<file path="src/rtl/status_symbol_selector.sv">
// status_symbol_selector
//   Drives the symbol-select inputs of the 5-column LED matrix scanner.
//   Two raw status lines are synchronised, debounced and priority-resolved
//   ("A" beats "G"). The shown symbol only changes on a frame boundary, and
//   only once the current symbol has been on screen for MIN_HOLD frames, so a
//   letter never tears mid-scan.
// Ports:
//   CLK        in  system clock (shared with the scanner)
//   RST        in  asynchronous active-high reset
//   RAW_A      in  raw "A" request, asynchronous, may bounce
//   RAW_G      in  raw "G" request, asynchronous, may bounce
//   FRAME_SYNC in  one-cycle pulse at the start of each scan frame
//   AS         out registered select for "A"
//   GT         out registered select for "G" (never high together with AS)
//   CHANGED    out one-cycle pulse on the edge where the shown symbol changes
module status_symbol_selector #(
  parameter int DEB_CYCLES = 16,
  parameter int MIN_HOLD   = 4
) (
  input  logic CLK,
  input  logic RST,
  input  logic RAW_A,
  input  logic RAW_G,
  input  logic FRAME_SYNC,
  output logic AS,
  output logic GT,
  output logic CHANGED
);

  localparam int CW = $clog2(DEB_CYCLES + 1);
  localparam int HW = $clog2(MIN_HOLD + 1);

  localparam logic [CW-1:0] CNT_ZERO = CW'(0);
  localparam logic [CW-1:0] CNT_ONE  = CW'(1);
  // The flip happens on the edge where the count would reach DEB_CYCLES,
  // i.e. when it currently sits at DEB_CYCLES-1.
  localparam logic [CW-1:0] CNT_LAST = CW'(DEB_CYCLES - 1);

  localparam logic [HW-1:0] HOLD_ONE = HW'(1);
  localparam logic [HW-1:0] HOLD_MAX = HW'(MIN_HOLD);

  typedef enum logic [1:0] {
    SHOW_0 = 2'b00,
    SHOW_A = 2'b01,
    SHOW_G = 2'b10
  } state_t;

  // Index 0 carries the A line, index 1 the G line.
  logic [1:0]    sync1_r;
  logic [1:0]    sync2_r;
  logic [1:0]    deb_r;
  logic [CW-1:0] cnt_r [2];

  state_t        state_r;
  state_t        state_n;
  state_t        target_s;
  logic [HW-1:0] hold_r;
  logic [HW-1:0] hold_n;
  logic          changed_n;
  logic          as_n;
  logic          gt_n;
  logic          as_r;
  logic          gt_r;
  logic          changed_r;
  logic          legal_s;

  // Two-flop synchroniser for both raw lines.
  always_ff @(posedge CLK or posedge RST) begin
    if (RST) begin
      sync1_r <= 2'b00;
      sync2_r <= 2'b00;
    end else begin
      sync1_r <= {RAW_G, RAW_A};
      sync2_r <= sync1_r;
    end
  end

  // Per-line debounce: any cycle of agreement restarts the count.
  always_ff @(posedge CLK or posedge RST) begin
    if (RST) begin
      deb_r <= 2'b00;
      for (int i = 0; i < 2; i++) begin
        cnt_r[i] <= CNT_ZERO;
      end
    end else begin
      for (int i = 0; i < 2; i++) begin
        if (sync2_r[i] == deb_r[i]) begin
          cnt_r[i] <= CNT_ZERO;
        end else if (cnt_r[i] == CNT_LAST) begin
          deb_r[i] <= sync2_r[i];
          cnt_r[i] <= CNT_ZERO;
        end else begin
          cnt_r[i] <= cnt_r[i] + CNT_ONE;
        end
      end
    end
  end

  // Target symbol from the debounced lines; A wins when both are set.
  always_comb begin
    target_s = SHOW_0;
    if (deb_r[0]) begin
      target_s = SHOW_A;
    end else if (deb_r[1]) begin
      target_s = SHOW_G;
    end else begin
      target_s = SHOW_0;
    end
  end

  // Next state, hold counter and output decode.
  always_comb begin
    state_n   = state_r;
    hold_n    = hold_r;
    changed_n = 1'b0;
    as_n      = 1'b0;
    gt_n      = 1'b0;
    legal_s   = 1'b1;

    case (state_r)
      SHOW_0, SHOW_A, SHOW_G: legal_s = 1'b1;
      default:                legal_s = 1'b0;
    endcase

    if (!legal_s) begin
      // Corrupted state register: blank the display and allow an
      // immediate re-selection on the next frame.
      state_n = SHOW_0;
      hold_n  = HOLD_MAX;
    end else if (FRAME_SYNC) begin
      if ((hold_r >= HOLD_MAX) && (target_s != state_r)) begin
        state_n   = target_s;
        hold_n    = HOLD_ONE;
        changed_n = 1'b1;
      end else if (hold_r < HOLD_MAX) begin
        hold_n = hold_r + HOLD_ONE;
      end else begin
        hold_n = hold_r;
      end
    end else begin
      hold_n = hold_r;
    end

    // Selects are decoded from the next state so the registered copies
    // always match the state register one-to-one.
    case (state_n)
      SHOW_A: begin
        as_n = 1'b1;
        gt_n = 1'b0;
      end
      SHOW_G: begin
        as_n = 1'b0;
        gt_n = 1'b1;
      end
      SHOW_0: begin
        as_n = 1'b0;
        gt_n = 1'b0;
      end
      default: begin
        as_n = 1'b0;
        gt_n = 1'b0;
      end
    endcase
  end

  // State, hold counter and registered outputs.
  always_ff @(posedge CLK or posedge RST) begin
    if (RST) begin
      state_r   <= SHOW_0;
      hold_r    <= HOLD_MAX;
      as_r      <= 1'b0;
      gt_r      <= 1'b0;
      changed_r <= 1'b0;
    end else begin
      state_r   <= state_n;
      hold_r    <= hold_n;
      as_r      <= as_n;
      gt_r      <= gt_n;
      changed_r <= changed_n;
    end
  end

  assign AS      = as_r;
  assign GT      = gt_r;
  assign CHANGED = changed_r;

endmodule

</file>
<file path="config.mk">
export PLATFORM = asap7
export DESIGN_NAME = status_symbol_selector
export DESIGN_NICKNAME = d
export VERILOG_FILES = /design/src/rtl/status_symbol_selector.sv
export SDC_FILE = /design/constraint.sdc
export NUM_CORES = 1
export LEC_CHECK = 0
export BUFFER_PORTS_ARGS = -buffer_cell BUFx2_ASAP7_75t_R
export CORE_UTILIZATION = 35
export CORNER = TC
export DETAILED_ROUTE_END_ITERATION = 7
export MAX_ROUTING_LAYER = M5
export PLACE_DENSITY_LB_ADDON = 0.12
export SYNTH_ARGS = -nofsm -noshare
export SYNTH_HDL_FRONTEND = slang
export SYNTH_SLANG_ARGS = --single-unit
</file>
<file path="constraint.sdc">
# times in ps, capacitances in fF
create_clock -name CLK -period 173 [get_ports CLK]
set_input_delay 17.3 -clock CLK [delete_from_list [all_inputs] [get_ports CLK]]
set_output_delay 17.3 -clock CLK [all_outputs]
set_load 2 [all_outputs]
</file>
Word level (Yosys, flattened, before mapping)
Cells that the tools add are included.
{ "word_totals": {"reg_bits": 24, "out_inout_bits": 3, "word_cells": 54, "in_bits": 5} }
{ "classes": {"n_bitwise": 2, "reduce_logical": 6, "addsub": 3, "n_mux": 19, "eq_ne": 11, "n_lt_le_gt_ge": 2} }
{ "op_table": {"columns": ["op", "count"], "rows": [
  ["2-to-1 mux 5 bit", 4],
  ["2-to-1 mux 3 bit", 4],
  ["adder 5 x 1 -> 5 bit, second input constant", 2],
  ["== test 5 x 4 -> 1 bit, second input constant", 2],
  ["2-to-1 mux 2 bit", 5],
  ["2-to-1 mux 1 bit", 6],
  ["AND reduction 2 bit", 3],
  ["== test 2 x 1 -> 1 bit, second input constant", 2],
  ["== test 2 bit, second input constant", 2],
  ["adder 3 x 1 -> 3 bit, second input constant", 1],
  [">= comparator 3 bit, second input constant", 1],
  ["< comparator 3 bit, second input constant", 1],
  ["!= test 3 x 1 -> 1 bit, second input constant", 1],
  ["OR reduction 3 bit", 1],
  ["== test 1 bit", 2],
  ["logical NOT 2 bit", 1],
  ["!= test 2 bit", 1],
  ["!= test 2 bit, second input constant", 1],
  ["NOT 1 bit", 2],
  ["logical AND 1 bit", 1]
]} }

Depth between registers and ports, before layout
{ "logic_depth": {"depth_word": 9, "mapped_depth": 4, "mapped_depth_nobuf": 4} }

Worst setup path after synthesis
No wires, ideal clock.
{ "synth_timing": {"kind": "reg2reg", "from": "register GT (netlist name)", "to": "register hold_r[1]", "period_less_slack_ps": 194.9, "stages_incl_launch_ff": 5, "setup_ps": 25.9, "n_path_buf": 0, "setup_slack_ps": -21.9, "required_ps": 147.1, "arrival_time_ps": 169.1, "path_cell_list": "DFFASRHQNx1 -> INVx3 -> AND4x1 -> AOI211x1 -> OAI22x1"} }
{ "synth_lines": {"columns": ["item", "line", "text"], "rows": [
  ["to (signal assigned)", "176", "hold_r <= hold_n;"],
  ["to (decl)", "57", "logic [HW-1:0] hold_r;"]
]} }

Worst setup path after layout
{ "layout_timing": {"from": "register gt_r, in the netlist GT", "to": "output GT"} }
{ "layout_lines": {"columns": ["item", "line", "text"], "rows": [
  ["from (decl)", "63", "logic gt_r;"],
  ["from (signal assigned)", "178", "gt_r <= gt_n;"],
  ["to (decl)", "26", "output logic GT,"]
]} }
No word-level cell between the ends.

==> out/results.txt <==
antenna cells = 0
Pint = 0.000286 W
Psw = 0.000141 W
Most Crowded Layer GR = M3
TNS Setup = -186 ps
Via Count = 1,037
area of the multi-input gates = 5.57 sq um
Final ANT Viol Nets = 0
M4 usage = 1.32%
CP Max Fanout = 4
maximum VDD drop = 5120 uV
grt ovf = 0
die span in x = 8.45 um
Worst EP arrival = 178 ps
largest net degree at the start of global routing = 16
status = finished with violations
Least-Margin Pin Slew = 70.3 ps
syn_area_per_cell = 0.160 sq um
core box area = 39.9 sq um
gp weighted congestion = 0.518
final slew viol count = 0
final design utilization = 54.0%
Max Clock Skew = 4.22 ps
P_leak = 16.5 nW
Hold Path Class = input port to asynchronous set/reset pin
NumNets Final = 169
critical path class = flip-flop to primary output
CTS root buf = BUFx2
Ports = 8
switching share of power = 33.1%
M2 GRT Util = 9.14%
GRT M3 Usage = 10.2%
Clk Latency, worst-skew pair = 48 ps
R2R cell count = 4
RSZ-0062 raised after global routing = yes
clock slew at reported path FFs = 37 ps
CTS Buf Count = 3
most common cell after layout, fill and taps aside = BUFx3
cell row count = 23
layout cell share with drive strength beyond 1 = 44.2%
post-synthesis cell area = 14.6 sq um
CP required = 156 ps
# fillers = 219
Port Buffers = 7
Layout Area Growth over Synthesis = 47.8%
worst reg2reg endpoint = hold_r[1]$_DFFE_PP0P_
first-pass GRT wire length = 417 um
First-pass DRT Iterations = 2
post-route clock period utilization = 113%
library cells used by synthesis = 22
warning count from the yosys run = 1
Starting Density = 36.5%
Final Cell Area = 21.5 sq um
maxcap violations = 0
fmax = 5110 MHz
Fin. Hold Viols = 0
setup violators final = 16
Setup crit start = GT$_DFF_PP0_
Critical Path End Type = primary output
drt wl/cell = 1.13 um
initial drt markers = 6
DRC viols = 0
Area after DPL = 19.3 sq um
Sequential Power Share = 36.5%
clock sinks = 22
Worst Setup Start Kind = flip-flop
vias in the first global route = 1,015
Post-Syn Instances = 91
Clock power frac = 19.3%
flip-flop and latch count after synthesis = 22
Sequential Area = 8.34 sq um
reg-to-reg setup timing slack = -18 ps
H-tree levels = 1
Gate power share = 44.1%
Pwr per Cell Area = 19,800 nW/um^2
CTS tree = built
die height = 8.45 um
gr usage total = 6.09%
failing checks = setup timing
sequential-to-total area share from yosys stat = 57.2%
drt total wl = 237 um
Slew headroom = 78.0%
end point of the critical path = GT
post-route setup slack = -22.7 ps
commonest non-fill, non-tap cells in the layout = BUFx3 (27), DFFASRHQNx1 (22), TIEHIx1 (22)
area of the die = 71.5 sq um
vias per inst = 4.96
DP Wirelength = 175 um
Tmin final = 196 ps
CTS Buffer Depth = 2
RR Startpoint = hold_r[2]$_DFFE_PP1P_
-- final cells by class --
class	count	area share, %
Sequential cell	22	38.7
Multi-Input combinational cell	54	25.8
Timing Repair Buffer	47	19.8
Tap cell	46	6.22
Tie cell	22	4.47
Inverter	14	3.18
Clock buffer	4	1.83
-- power by group through the flow --
stage	sequential [W]	clock (W)	combinational, W
finish	0.000156	0.0000826	0.000189
floorplan	0.000163	0	0.0000938
CTS	0.000157	0.0000849	0.000163
detailed placement	0.000161	0	0.000151
global placement	0.000160	0	0.000149
global route	0.000157	0.0000878	0.000197
-- Yosys cell counts --
cell | number | area [sq um]
AND4x2 | 1 | 0.117
AOI21x1 | 3 | 0.350
INVx1 | 11 | 0.481
NAND2x1 | 4 | 0.350
OR2x2 | 2 | 0.175
AOI211x1 | 1 | 0.175
AND2x2 | 6 | 0.525
OAI22x1 | 1 | 0.146
DFFASRHQNx1 | 22 | 8.34
OA211x2 | 3 | 0.350
AND3x1 | 8 | 0.700
OAI21x1 | 2 | 0.233
AO21x1 | 2 | 0.175
OR4x1 | 3 | 0.306
XOR2x2 | 4 | 0.642
INVx3 | 2 | 0.146
OR3x1 | 5 | 0.437
AND4x1 | 2 | 0.204
TIEHIx1 | 1 | 0.0437
OA21x2 | 1 | 0.102
INVx2 | 1 | 0.0583
NOR2x1 | 6 | 0.525
-- worst min path at each step --
| stage | endpoint |
|---|---|
| 6_report | cnt_r[2]$_DFF_PP0_ |
| 5_1_grt | cnt_r[2]$_DFF_PP0_ |
| 4_1_cts | cnt_r[2]$_DFF_PP0_ |
| 3_5_place_dp | sync1_r[1]$_DFF_PP0_ |
| 3_3_place_gp | sync1_r[1]$_DFF_PP0_ |
| 2_1_floorplan | sync1_r[0]$_DFF_PP0_ |
-- critical path: stages, from the launching register on --
cell and delay [ps]:
DFFASRHQNx1 82, INVx3 15, BUFx6f 18, BUFx6f 15
-- repair_timing --
action                                 4_1_cts  5_1_grt
gates resized for setup                      6        2
setup endpoints to repair                   16       18
setup buffers                                6        3
hold buffers                                 9        0
endpoints found under the hold margin       10        0
pin swaps                                   10       10
-- per-layer routing --
layer | vias up | routed length, um
M7 | - | 0
M6 | 0 | 0
M5 | 0 | 7
M4 | 9 | 9
M3 | 22 | 127
M2 | 584 | 94
M1 | 422 | -
-- flip-flops by register name, summed over array words and instances, names as in the netlist --
register and count:
sync2_r 2, deb_r 2, cnt_r 10, CHANGED 1, sync1_r 2, state_r 1
hold_r 3, GT 1
-- per-stage QoR --
step | hold slack [ps] | cells | worst slack (ps) | total power [W]
2_1_floorplan | 6.92 | 112 | -19.7 | 0.000257
3_3_place_gp | 22.9 | 187 | -16.3 | 0.000310
3_5_place_dp | 22.9 | 187 | -17.8 | 0.000312
4_1_cts | 8.69 | 206 | -24.1 | 0.000405
5_1_grt | 10.1 | 209 | -29.0 | 0.000442
6_report | 9.82 | 209 | -22.7 | 0.000427
-- logic make-up after synthesis --
| family | count (synthesis) | share of synthesized area, % |
|---|---|---|
| buffers and inverters | 14 | 4.70 |
| and+or+nand+nor | 37 | 22.9 |
| xor gates and xnor gates | 4 | 4.40 |
| other | 1 | 0.300 |
| AOI/OAI and AO/OA | 13 | 10.5 |
| DFF | 22 | 57.2 |
No activity file was read; power rests on OpenSTA's default activity.
